**src/rtl/square_wave_period_meter_if.sv**
```systemverilog
// Sample-in / measurement-out bundle for square_wave_period_meter.
interface square_wave_period_meter_if #(
    parameter int resolution_bits = 8,
    parameter int period_width    = 16
);
    logic [resolution_bits-1:0] wave_in;
    logic [period_width-1:0]    period_out;
    logic [period_width-1:0]    high_time_out;
    logic                       period_valid;
    logic                       no_signal;

    modport master (
        output wave_in,
        input  period_out, high_time_out, period_valid, no_signal
    );

    modport slave (
        input  wave_in,
        output period_out, high_time_out, period_valid, no_signal
    );
endinterface

```
**src/rtl/square_wave_period_meter.sv**
```systemverilog
// Thresholds a sample stream and measures period / high time between rising crossings.
// Optional build macro PERIOD_METER_HYSTERESIS_EN selects the two-threshold level detector.
module square_wave_period_meter #(
    parameter int                         resolution_bits = 8,
    parameter int                         period_width    = 16,
    parameter logic [resolution_bits-1:0] high_thresh     = 8'hC0,
    parameter logic [resolution_bits-1:0] low_thresh      = 8'h40
) (
    input  logic                       clk,
    input  logic                       reset,
    square_wave_period_meter_if.slave  bus
);

    typedef enum logic {SEARCH, MEASURE} state_t;

    localparam logic [period_width-1:0]    count_all_ones = '1;
    localparam logic [period_width-1:0]    count_one      = {{(period_width-1){1'b0}}, 1'b1};
    localparam logic [resolution_bits-1:0] midscale       = {1'b1, {(resolution_bits-1){1'b0}}};

    if (high_thresh < low_thresh) begin : g_bad_thresh
        $error("square_wave_period_meter: high_thresh below low_thresh");
    end

    function automatic logic [period_width-1:0] sat_inc(input logic [period_width-1:0] v);
        return (v == count_all_ones) ? v : v + count_one;
    endfunction

    state_t                  state_p0, state_nxt;
    logic                    level_p0, level_nxt;
    logic [period_width-1:0] count_p0, count_nxt;
    logic [period_width-1:0] high_cap_p0, high_cap_nxt;
    logic [period_width-1:0] period_p1, period_nxt;
    logic [period_width-1:0] high_time_p1, high_time_nxt;
    logic                    vld_p1, vld_nxt;
    logic                    no_signal_p1, no_signal_nxt;
    logic                    rise, fall;

    always_comb begin
`ifdef PERIOD_METER_HYSTERESIS_EN
        if (bus.wave_in >= high_thresh)
            level_nxt = 1'b1;
        else if (bus.wave_in < low_thresh)
            level_nxt = 1'b0;
        else
            level_nxt = level_p0;
`else
        // Comparing against midscale is the same as taking the sample MSB.
        level_nxt = (bus.wave_in >= midscale);
`endif
        rise = level_nxt & ~level_p0;
        fall = ~level_nxt & level_p0;

        state_nxt     = state_p0;
        count_nxt     = count_p0;
        high_cap_nxt  = high_cap_p0;
        period_nxt    = period_p1;
        high_time_nxt = high_time_p1;
        vld_nxt       = 1'b0;
        no_signal_nxt = no_signal_p1;

        case (state_p0)
            SEARCH: begin
                if (rise) begin
                    state_nxt = MEASURE;
                    count_nxt = count_one;
                end
            end
            MEASURE: begin
                // A rise beats the timeout, so a full-scale period is still reported.
                if (rise) begin
                    period_nxt    = count_p0;
                    high_time_nxt = high_cap_p0;
                    vld_nxt       = 1'b1;
                    no_signal_nxt = 1'b0;
                    count_nxt     = count_one;
                end else if (fall) begin
                    high_cap_nxt = count_p0;
                    count_nxt    = sat_inc(count_p0);
                end else if (count_p0 == count_all_ones) begin
                    state_nxt     = SEARCH;
                    no_signal_nxt = 1'b1;
                end else begin
                    count_nxt = sat_inc(count_p0);
                end
            end
            default: state_nxt = SEARCH;
        endcase
    end

    // Stage p0: level detector and period counter; stage p1: reported measurement.
    always_ff @(posedge clk) begin
        if (reset) begin
            state_p0     <= SEARCH;
            level_p0     <= 1'b0;
            count_p0     <= '0;
            high_cap_p0  <= '0;
            period_p1    <= '0;
            high_time_p1 <= '0;
            vld_p1       <= 1'b0;
            no_signal_p1 <= 1'b1;
        end else begin
            state_p0     <= state_nxt;
            level_p0     <= level_nxt;
            count_p0     <= count_nxt;
            high_cap_p0  <= high_cap_nxt;
            period_p1    <= period_nxt;
            high_time_p1 <= high_time_nxt;
            vld_p1       <= vld_nxt;
            no_signal_p1 <= no_signal_nxt;
        end
    end

    assign bus.period_out    = period_p1;
    assign bus.high_time_out = high_time_p1;
    assign bus.period_valid  = vld_p1;
    assign bus.no_signal     = no_signal_p1;

endmodule

```
**src/flat_wrapper.sv**
```systemverilog
// flat-port wrapper written by rule: the top's interface ports become plain ports
module square_wave_period_meter_flat 
#(
    parameter int                         resolution_bits = 8,
    parameter int                         period_width    = 16,
    parameter logic [resolution_bits-1:0] high_thresh     = 8'hC0,
    parameter logic [resolution_bits-1:0] low_thresh      = 8'h40
)
  (clk, reset, bus_wave_in, bus_period_out, bus_high_time_out, bus_period_valid, bus_no_signal);
  square_wave_period_meter_if #(.resolution_bits(resolution_bits), .period_width(period_width)) bus_i ();
  input  logic clk;
  input  logic reset;
  input wire logic [$bits(bus_i.wave_in)-1:0] bus_wave_in;
  output wire logic [$bits(bus_i.period_out)-1:0] bus_period_out;
  output wire logic [$bits(bus_i.high_time_out)-1:0] bus_high_time_out;
  output wire logic [$bits(bus_i.period_valid)-1:0] bus_period_valid;
  output wire logic [$bits(bus_i.no_signal)-1:0] bus_no_signal;
  assign bus_i.wave_in = bus_wave_in;
  assign bus_period_out = bus_i.period_out;
  assign bus_high_time_out = bus_i.high_time_out;
  assign bus_period_valid = bus_i.period_valid;
  assign bus_no_signal = bus_i.no_signal;
  square_wave_period_meter #(.resolution_bits(resolution_bits), .period_width(period_width), .high_thresh(high_thresh), .low_thresh(low_thresh)) u_core (.clk(clk), .reset(reset), .bus(bus_i));
endmodule
```
**config.mk**
```make
export PLATFORM = ihp-sg13g2
export DESIGN_NAME = square_wave_period_meter_flat
export DESIGN_NICKNAME = d
export VERILOG_FILES = /design/src/rtl/square_wave_period_meter_if.sv /design/src/rtl/square_wave_period_meter.sv /design/src/flat_wrapper.sv
export SDC_FILE = /design/constraint.sdc
export NUM_CORES = 1
export LEC_CHECK = 0
export BUFFER_PORTS_ARGS = -buffer_cell sg13g2_buf_2
export CAP_MARGIN = 20
export CORE_UTILIZATION = 50
export CTS_CLUSTER_DIAMETER = 40
export DETAILED_ROUTE_END_ITERATION = 10
export GPL_TIMING_DRIVEN = 0
export PLACE_DENSITY = 0.81
export SYNTH_ARGS = -nofsm -noshare
export SYNTH_HDL_FRONTEND = slang
export SYNTH_SLANG_ARGS = --single-unit
```
**constraint.sdc**
```tcl
create_clock -name clk -period 2.95 [get_ports clk]
set_clock_uncertainty 0.1 [all_clocks]
set_input_delay 0.295 -clock clk [delete_from_list [all_inputs] [get_ports clk]]
set_output_delay 0.295 -clock clk [all_outputs]
set_load 0.01 [all_outputs]
```
# Yosys cells after proc, flatten, opt, wreduce, memory -nomap -nowiden
# Cells that the tools add are included.
[classes]
n_eq_ne = 4
bitwise_logic = 6
muxes = 12
n_lt_le_gt_ge = 1
add_sub_neg = 1
n_reduce_logical = 6
[ops]
columns = ["cell", "n"]
rows = [
  ["$mux W16", 3],
  ["$pmux W16 S2", 1],
  ["$add A16 B1 Y16 const B", 1],
  ["$eq A16 B16 Y1 const B", 1],
  ["$ge A8 B8 Y1 const B", 1],
  ["$mux W1", 7],
  ["$reduce_and A3 Y1", 2],
  ["$ne A2 B1 Y1 const B", 2],
  ["$not A1 Y1", 4],
  ["$reduce_and A2 Y1", 2],
  ["$ne A3 B3 Y1 const B", 1],
  ["$and A1 B1 Y1", 2],
  ["$pmux W1 S2", 1],
  ["$reduce_bool A2 Y1", 1],
  ["$reduce_or A2 Y1", 1],
]
[totals]
regBits = 68

# Logic depth before layout (Yosys ltp)
# Gate-level depths: netlist (run 1).
[logic_depth]
ltp_word = 6
mapped_depth = 6
ltp_nobuf = 4

# Worst setup path after synthesis (run 1)
# No wires, ideal clock.
[synth_path]
path_type = "flip-flop to flip-flop"
start = "register u_core.count_p0[8]"
end = "register u_core.count_p0[12]"
period_less_slack_ns = 1.125
path_stages_with_launch = 5
arrival_ns = 0.904
required_ns = 2.728
n_path_buf = 0
setup_slack_ns = 1.825
cell_sequence = "dfrbpq_1 -> and4_1 -> nand4_1 -> nand4_1 -> mux2_1"
[synth_between]
elab_chain_cells = 4
elab_cells_between_ends = 7
cone_classes = "add/sub: 1; eq/ne: 2; mux: 3; reduce/logical: 1"
[synth_rtl]
columns = ["item", "line_no", "source"]
rows = [
  ["from (decl)", "square_wave_period_meter.sv:30", "logic [period_width-1:0] count_p0, count_nxt;"],
  ["from (signal assigned)", "square_wave_period_meter.sv:104", "count_p0 <= count_nxt;"],
  ["$add A16 B1 Y16", "square_wave_period_meter.sv:25", "return (v == count_all_ones) ? v : v + count_one;"],
  ["$mux W16", "square_wave_period_meter.sv:25", ""],
  ["$mux W16", "square_wave_period_meter.sv:70", "if (rise) begin"],
  ["$pmux W16 S2", "square_wave_period_meter.sv:61", "case (state_p0)"],
]
# Parallel ways exist; a longest one is shown, timed or not. The select of a mux whose other input is x is not followed.
# A chain may end at the register's enable or synchronous reset.

# Worst setup path in the final report (run 1)
[layout_path]
start = "input bus_wave_in[7]"
end = "register u_core.no_signal_p1 (netlist: u_core.bus.no_signal)"
[layout_between]
elab_chain_cells = 5
elab_cells_between_ends = 8
cone_classes = "order compare: 1; eq/ne: 1; mux: 1; bitwise: 3; reduce/logical: 2"
[layout_rtl]
columns = ["item", "line_no", "source"]
rows = [
  ["from (decl)", "flat_wrapper.sv:13", "input wire logic [$bits(bus_i.wave_in)-1:0] bus_wave_in;"],
  ["$ge A8 B8 Y1 *", "square_wave_period_meter.sv:48", "level_nxt = (bus.wave_in >= midscale);"],
  ["$not A1 Y1", "square_wave_period_meter.sv:51", "fall = ~level_nxt & level_p0;"],
  ["$and A1 B1 Y1", "square_wave_period_meter.sv:51", ""],
  ["$ne A2 B1 Y1 (no line)", "n/a", ""],
  ["$reduce_and A3 Y1 (no line)", "n/a", ""],
  ["to (signal assigned)", "square_wave_period_meter.sv:109", "no_signal_p1 <= no_signal_nxt;"],
  ["to (decl)", "square_wave_period_meter.sv:35", "logic no_signal_p1, no_signal_nxt;"],
]
# Mark *: on every way between the ends. The rest lies on a longest branch, timed or not.

==> flow_summary.ini, run 1 <==
[placed_design]
dp_hpwl_um = 7810
portBuffers = 35
place_area_um2 = 6480
place_congestion = 0.465
dp_slack_ns = 1.44
place_inst = 445

[routing]
via_count = 2586
first_pass_iters = 4
drtIter0Drc = 123
wl_metal4_um = 551
ant_nets = 0
drc = 0
drt_wl_total_um = 10400
wl_metal3_um = 4190
wl_per_cell_um = 21.9
wirelength_metal2_um = 5670
viasPerCell = 5.44

[status]
outcome = complete, but fails checks
violations = fanout limit

[clock_tree]
cts_tree = built
cts.clk_slew.worst_paths_ns = 0.03
cts_sinks = 68
cts.repair.resized = 0
cts_made_buffers = 17
clock_latency_ns = 0.33
htree_levels = 4
cts_buffer_depth = 2
postCtsSetupRepairBufs = 0
cts-root-buf = buf_4

[setup_path]
cpPeakStageDelay_ns = 0.35
end_kind = flop
arrival_ns = 1.68
cp-start-kind = input port
cp_top_family = buffers and inverters
path_max_fanout = 8
worstSetupPathType = in -> reg
crit_buf_inv = 4
cp_cell_sequence = dlygate4sd3_1 -> buf_2 -> nor2b_2 -> nand2_1 -> buf_2 -> buf_1 -> a21oi_1 -> nand2b_1
critPathRequiredTime_ns = 3.06
critPathMostFrequentCell = buf_2
critPathSlowestCell = dlygate4sd3_1

[layout]
fin_util_pct = 65.1
fin_area_um2 = 6950
fill_cells = 558
nNetsFinal = 475
antennaDiodeCount = 0
drive_gt1_share_pct = 13.5
register_area_um2 = 3330
instances_no_fill = 475
syn_to_final_growth_pct = 25.5
multi_input_area_um2 = 2020

[die]
die_h_um = 140
die_area_um2 = 19700
io_pins = 44
die_w_um = 140
rows = 27
nWellTaps = 0
start_util_pct = 51.9
placeableCoreArea_um2 = 10700

[logic_synthesis]
ys.warnings.count = 1
syn_avg_cell_area_um2 = 17.1
synth_simple_gate_area_share_pct = 23.0
synth_comb_area_leader = simple AND/OR/NAND/NOR gates
synthFlopType = dfrbpq_1
synth_mux_area_share_pct = 1.97
netlist_instances = 324
synth_compound_area_share_pct = 11.5
post_synth_num_cell_types = 25
ys_seq_elements = 68
synth-xor-area-share_pct = 0
synth-seq-area-share_pct = 60.1
syn_area_um2 = 5540

[sta]
maxSlewHeadroom_pct = 84.8
fin_crit_sh_pct = 53.2
finalSetupViolations = 0
tightest_slew_ns = 0.381
setup_slack_ns = 1.38
min_period_ns = 1.57
fmax_mhz = 637
drv_fanout = 1
final.setup.tns_ns = 0
worst_hold_slack_ns = 0.108
slew_violations = 0
rsz0062_at_grt = false
finalHoldViolations = 0

[global_routing]
track_usage_pct = 7.71
overflow = 0
grt_pass1_vias = 2571
antenna_found_initial = 0
grt_max_degree = 17
grt_pass1_wl_um = 16500

[power_and_ir_drop]
powerDensity_nw_per_um2 = 286
ir_drop_mv = 2.43
finalPower_mw = 1.99
p_leak_nw = 263

[run]
max-cap-violations = 0

[hold_path]
hp-class = in -> reg
==> state kept, by name, indices dropped and copies added, names as in the netlist <==
name,cells
u_core.bus.high_time_out,16
u_core.bus.no_signal,1
u_core.bus.period_out,16
u_core.bus.period_valid,1
u_core.count_p0,16
u_core.high_cap_p0,16
u_core.level_p0,1
u_core.state_p0,1
==> area by class of cell <==
cell class / count / area share, %
clock inverters: 12 / 0.939
clock buffers: 17 / 5.64
flip-flops and latches: 68 / 47.9
plain buffers: 20 / 2.32
multi-input cells: 232 / 29.1
tie cells: 68 / 7.10
repair buffers: 55 / 6.78
inverters: 3 / 0.235
==> cells in the mapped netlist (all sizes together) (4+ instances only) <==
| master | count | area, um2 |
|---|---|---|
| nor2 | 12 | 87.1 |
| o21ai | 8 | 72.6 |
| nand3 | 5 | 45.4 |
| buf | 20 | 161 |
| nand4 | 6 | 65.3 |
| and2 | 11 | 99.8 |
| nand2 | 102 | 740 |
| a21oi | 61 | 553 |
| mux2 | 6 | 109 |
| dfrbpq | 68 | 3330 |
| and4 | 4 | 58.1 |
==> where the power goes <==
part           switching (mW)  internal [mW]  total (mW)
clock                   0.262          0.420       0.683
combinational          0.0416         0.0144      0.0561
sequential            0.00205           1.25        1.25
==> timing repair <==
action,CTS,global route
endpoints found under the hold margin,0,1
setup endpoints to repair,0,0
hold buffers,0,1
==> tightest hold or removal path: stages <==
cell	delay (ns)
buf_1	0.08
inv_1	0.05
o21ai_1	0.04
nor2_1	0.03
==> routing by layer <==
layer	GRT usage, %	part of all wire, %
Metal3	11.2	40
Metal5	0	0.048
Metal2	20.3	54
Metal4	0.475	5.3
==> cells in the final DEF (no fill, tap or decap), drive strengths merged, types with 8 or more instances in the layout <==
cell type  synthesis  routed
o21ai              8       8
dfrbpq            68      68
inv                3      15
and2              11      11
nand2            102     102
tiehi              1      68
a21oi             61      61
buf               20      91
nor2              12      12
==> worst paths after layout <==
path	start	to	slack (ns)	cells past startpoint
worst min-delay path	reset	u_core.state_p0	0.11	4
worst min register to register	u_core.count_p0[0]	u_core.high_cap_p0[0]	0.20	2
worst max-delay path	bus_wave_in[7]	u_core.bus.no_signal	1.38	8
worst max register to register	u_core.count_p0[7]	u_core.bus.no_signal	1.45	5
==> cells by family (layout without fill, tap and decap cells) <==
kind of cell,count (synthesis),after routing
other,1,68
and+or+nand+nor,156,156
AOI/OAI and AO/OA,70,70
DFF,68,68
buffers and inverters,23,107
muxes,6,6
(Power assumes the default switching activity.)
==> run 2: changes to the inputs <==
ABC_AREA = 1   (was default)
clock period = 1.64 ns   (was 2.95 ns; I/O delays follow)
==> run 2 against run 1 <==
Core utilization grew 2.9 points. Sequential share of layout area shrank 1.8 points. Area after synthesis shrank 1.3%. Critical path type is now reg -> reg. Cell count grew 6.5%. Via count grew 13%. Clock power grew 80%. Routed wire length grew 16%. Sequential power grew 87%. The flow finishes with violations (fanout limit, setup timing). Cell area grew 4.0%. Count of clock-buffer cells in the layout is the same. Worst hold slack lost 0.053 ns. Non-clock buffer count grew 30.
==> flow_summary.ini, run 2 <==
[global_routing]
track_usage_pct = 8.45
overflow = 0
grt_max_degree = 17
antenna_found_initial = 0
grt_pass1_vias = 2836
grt_pass1_wl_um = 18200

[routing]
first_pass_iters = 4
drtIter0Drc = 235
viasPerCell = 5.77
drc = 0
via_count = 2920
ant_nets = 0
drt_wl_total_um = 12100
wl_per_cell_um = 23.8

[logic_synthesis]
synth_top_cell_by_area = dfrbpq_1
netlist_instances = 325
netlist.area_leader.share_pct = 60.9
yosysMostFrequentCell = dfrbpq_1
ys.warnings.count = 1
syn_area_um2 = 5470
ys_seq_elements = 68
synth-seq-area-share_pct = 60.9
yosys-top-cells-count = dfrbpq_1 (68), a21oi_1 (64), o21ai_1 (48), inv_1 (43), nand3_1 (32)
post_synth_num_cell_types = 20
synthFlopType = dfrbpq_1
synth_area_leaders = dfrbpq_1 (61%), a21oi_1 (11%), o21ai_1 (8.0%)
syn_avg_cell_area_um2 = 16.8

[run]
max-cap-violations = 0

[sta]
worst_hold_slack_ns = 0.0550
tightest_slew_ns = 0.275
drv_fanout = 1
fmax_mhz = 566
finalSetupViolations = 18
setup_slack_ns = -0.128
slew_violations = 0
finalHoldViolations = 0
fin_crit_sh_pct = 108
maxSlewHeadroom_pct = 89.0
final.setup.tns_ns = -1.12
min_period_ns = 1.77
rsz0062_at_grt = true

[die]
io_pins = 44
die_h_um = 140
placeableCoreArea_um2 = 10600
die_area_um2 = 19500
rows = 27
die_w_um = 140
nWellTaps = 0
start_util_pct = 51.4

[clock_tree]
cts_made_buffers = 17
cts_tree = built
clock_latency_ns = 0.33
cts_sinks = 68
cts.clk_slew.worst_paths_ns = 0.03
cts_buffer_depth = 2
htree_levels = 4
cts-root-buf = buf_4

[layout]
antennaDiodeCount = 0
multi_input_area_um2 = 1730
register_area_um2 = 3330
drive_gt1_share_pct = 16.6
fin_area_um2 = 7230
final_cell_mix = tiehi (68), dfrbpq_1 (66), a21oi_1 (63), inv_1 (55), buf_1 (54)
instances_no_fill = 506
layout_commonest_cell = tiehi
syn_to_final_growth_pct = 32.3
fill_cells = 502
nNetsFinal = 506

[setup_path]
worstSetupPathType = reg -> reg
critPathRequiredTime_ns = 1.74
end_kind = flop
cp-start-kind = flop
path_max_fanout = 8
arrival_ns = 1.86

[hold_path]
hp-class = in -> reg

[placed_design]
dp_slack_ns = -0.453
dp_hpwl_um = 8320
place_area_um2 = 6420
place_inst = 448
portBuffers = 35
place_congestion = 0.451

[power_and_ir_drop]
powerDensity_nw_per_um2 = 524
p_leak_nw = 257
ir_drop_mv = 4.68

[status]
outcome = complete, but fails checks
violations = fanout limit, setup timing
==> run 2: cell types whose count changed after synthesis, sizes merged, moves of 4 or more <==
| cell | before | now |
|---|---|---|
| and2 | 11 | 0 |
| and4 | 4 | 0 |
| inv | 3 | 46 |
| mux2 | 6 | 0 |
| nand2 | 102 | 21 |
| nand3 | 5 | 32 |
| nand4 | 6 | 2 |
| o21ai | 8 | 48 |
==> run 2: cell families (layout without fill, tap and decap cells) <==
family	count (synthesis)	count (layout)	share of synthesized area [%]
flops	68	68	60.9
compound gates	112	112	18.6
simple gates	78	78	12.6
other cells	1	68	0.133
buf+inv	66	180	7.77
==> run 2: power by group <==
| part | total (mW) | internal, mW | switching, mW |
|---|---|---|---|
| sequential | 2.34 | 2.32 | 0.0229 |
| clock | 1.23 | 0.755 | 0.475 |
| combinational | 0.218 | 0.0819 | 0.136 |
| total | 3.79 | 3.16 | 0.634 |
==> run 2: path summary, 6_finish.rpt <==
kind                                      end  slack, ns  depth (start not counted)                  start
hold reg to reg   u_core.bus.high_time_out[7]       0.19                          2  u_core.high_cap_p0[7]
hold / removal          u_core.high_cap_p0[2]       0.06                          4         bus_wave_in[7]
setup reg to reg           u_core.count_p0[6]      -0.13                         13     u_core.count_p0[1]
setup / recovery           u_core.count_p0[6]      -0.13                         13     u_core.count_p0[1]
==> run 2: routing by layer <==
metal,global-route usage (%),routed length (um),vias to the layer above
Metal1,-,-,1429
Metal2,23.1,6280,1340
Metal3,11.5,4550,148
Metal4,0.743,1210,3
Metal5,0,25,-
==> run 2: layout make-up <==
type	instances	share of cell area, %
Tie cell	68	6.82
Sequential cell	68	46.1
Timing Repair Buffer	85	10.9
Inverter	46	3.54
Clock inverter	12	0.903
Buffer	20	2.36
Multi-Input combinational cell	190	23.9
Clock buffer	17	5.42
==> run 2: metrics by stage <==
| stage | utilization (%) | power, mW |
|---|---|---|
| after floorplan | - | 2.46 |
| after global placement | 59.0 | 2.53 |
| after detailed placement | 60.4 | 2.55 |
| after CTS | 67.4 | 3.79 |
| after global routing | 68.0 | 3.91 |
| final | 68.0 | 3.79 |
==> run 2: critical path, cell delays in order, from the launching register on <==
cell	delay (ns)
dfrbpq_2	0.19
nand2_2	0.08
nor3_2	0.13
nand4_1	0.11
buf_2	0.11
nor3_2	0.09
nand4_1	0.17
nor3_2	0.10
nand3_1	0.14
nand2_2	0.08
buf_8	0.09
buf_16	0.07
nand3_1	0.08
a21oi_1	0.09
==> run 2: repair_timing <==
action,4_1_cts,5_1_grt
setup buffers,27,4
setup endpoints to repair,36,55
gates cloned,0,0
endpoints found under the hold margin,3,0
hold buffers,2,0
pin swaps,11,10
resized for setup,12,13
==> run 3: changes to the inputs <==
CORE_ASPECT_RATIO = 0.5   (was default)
SLEW_MARGIN = 20   (was default)
==> run 3 against run 2 <==
The run still ends with fanout limit, setup timing unresolved. Sequential power barely moved. Core utilization up 3.4 points. Maximum frequency increased by 1.8%. Worst setup slack improved by 0.031 ns. Die area rose by 2.3%. Sequential share of layout area fell by 1.9 points. Sequential cell count stayed put. Global-route usage barely moved. Cell count fell by 0.20%. First-iteration DRC count is 30% lower. Via count fell by 1.6%. Total power grew 22%. Critical path type unchanged. Critical endpoint is now u_core.count_p0[3]. Largest cell class unchanged.
==> flow_summary.ini, run 3 (synthesis results as in run 2) <==
[power_and_ir_drop]
switchingPower_mw = 0.753
powerDensity_nw_per_um2 = 613
p_int_mw = 3.88
p_leak_nw = 249
swShare_pct = 16.3
seqPwrFrac_pct = 50.6
clockPowerShare_pct = 44.8
combPwrFrac_pct = 4.6
ir_drop_mv = 6.47

[placed_design]
dp_slack_ns = -0.426
dp_hpwl_um = 8190
place_inst = 448
place_congestion = 0.453
portBuffers = 35

[layout]
instances_no_fill = 505
layout_commonest_cell = tiehi
antennaDiodeCount = 0
syn_to_final_growth_pct = 38.2
fin_util_pct = 71.4
drive_gt1_share_pct = 16.6
nNetsFinal = 505
final_cell_mix = tiehi (68), dfrbpq_1 (65), a21oi_1 (62), inv_1 (55), buf_1 (55)

[die]
rows = 19
io_pins = 44
start_util_pct = 51.7
die_w_um = 183
die_h_um = 109
placeableCoreArea_um2 = 10600
nWellTaps = 0
die_area_um2 = 19900

[status]
outcome = complete, but fails checks
violations = fanout limit, setup timing

[sta]
slew_violations = 0
maxSlewHeadroom_pct = 90.5
finalSetupViolations = 17
drv_fanout = 1
rsz0062_at_grt = true
fmax_mhz = 576
finalHoldViolations = 0
min_period_ns = 1.74
fin_crit_sh_pct = 106
final.setup.tns_ns = -0.966
setup_slack_ns = -0.0970
tightest_slew_ns = 0.238

[setup_path]
path_max_fanout = 3
end_kind = flop
critPathRequiredTime_ns = 1.71
cp-start-kind = flop
arrival_ns = 1.80
worstSetupPathType = reg -> reg

[run]
max-cap-violations = 0

[routing]
wl_metal4_um = 989
drtIter0Drc = 164
drc = 0
ant_nets = 0
wl_per_cell_um = 24.5
wirelength_metal2_um = 6030
first_pass_iters = 4
drt_wl_total_um = 12400
viasPerCell = 5.69
wl_metal3_um = 5360
via_count = 2873

[clock_tree]
cts_buffer_depth = 2
clock_latency_ns = 0.29
cts.clk_slew.worst_paths_ns = 0.03
cts_tree = built
cts_made_buffers = 17
cts-root-buf = buf_8
htree_levels = 4
cts_sinks = 68

[global_routing]
grt_pass1_wl_um = 18600
overflow = 0
grt_max_degree = 17
track_usage_pct = 8.46
grt_pass1_vias = 2839
antenna_found_initial = 0

[hold_path]
hp-class = in -> reg
-- run 3: cell type report --
cell class	instances	area [um2]
clock buffer	17	749
buffer	20	169
sequential	68	3340
inverter	46	259
tie	68	494
multi-input combinational	190	1740
timing repair buffer	84	746
fill	446	3030
clock inverter	12	65.3
-- run 3: critical path, stage by stage (launching register included) --
cell	delay [ns]
dfrbpq_2	0.20
nand2_2	0.07
buf_1	0.08
buf_1	0.09
buf_1	0.08
buf_1	0.07
buf_1	0.07
buf_1	0.06
buf_1	0.07
buf_1	0.07
buf_1	0.06
buf_1	0.06
buf_1	0.06
buf_1	0.07
buf_2	0.09
nor2_2	0.04
inv_1	0.05
nand2_1	0.05
nand3_1	0.07
a21oi_1	0.09
-- run 3: path summary, 6_finish.rpt --
check	slack, ns	start	cells past startpoint	end
max	-0.1	u_core.count_p0[1]	19	u_core.count_p0[3]
min	0.09	bus_wave_in[7]	4	u_core.high_cap_p0[0]
max reg2reg	-0.1	u_core.count_p0[1]	19	u_core.count_p0[3]
min reg2reg	0.19	u_core.high_cap_p0[11]	2	u_core.bus.high_time_out[11]
-- run 3: per-layer routing --
layer / global-route usage [%] / share of wire (%) / up-vias
Metal5: 0 / 0.097 / -
Metal1: - / - / 1429
Metal4: 0.521 / 8.0 / 2
Metal3: 13.3 / 43 / 145
Metal2: 20.9 / 49 / 1297
-- run 3: metrics by stage --
stage | power, mW | hold WS (ns) | cell area (um2)
global placement | 2.53 | 0.174 | 6270
CTS | 4.64 | 0.101 | 7500
global route | 4.75 | 0.0962 | 7560
finish | 4.63 | 0.0947 | 7560
floorplan | 2.46 | 0.167 | 5950
detailed placement | 2.55 | 0.179 | 6420
-- run 3: repair_timing --
action	in CTS	in global routing
endpoints found under the setup margin	33	48
pin swaps	9	9
hold buffers	2	0
gates cloned	0	0
setup buffers	25	4
resized for setup	13	10
endpoints found under the hold margin	3	0
-- run 3: power by group through the flow --
stage,logic (mW),registers [mW],clock network (mW)
after floorplan,0.0968,2.37,0
after global placement,0.166,2.36,0
after detailed placement,0.184,2.36,0
after CTS,0.203,2.35,2.09
after global routing,0.234,2.35,2.16
final,0.214,2.35,2.07
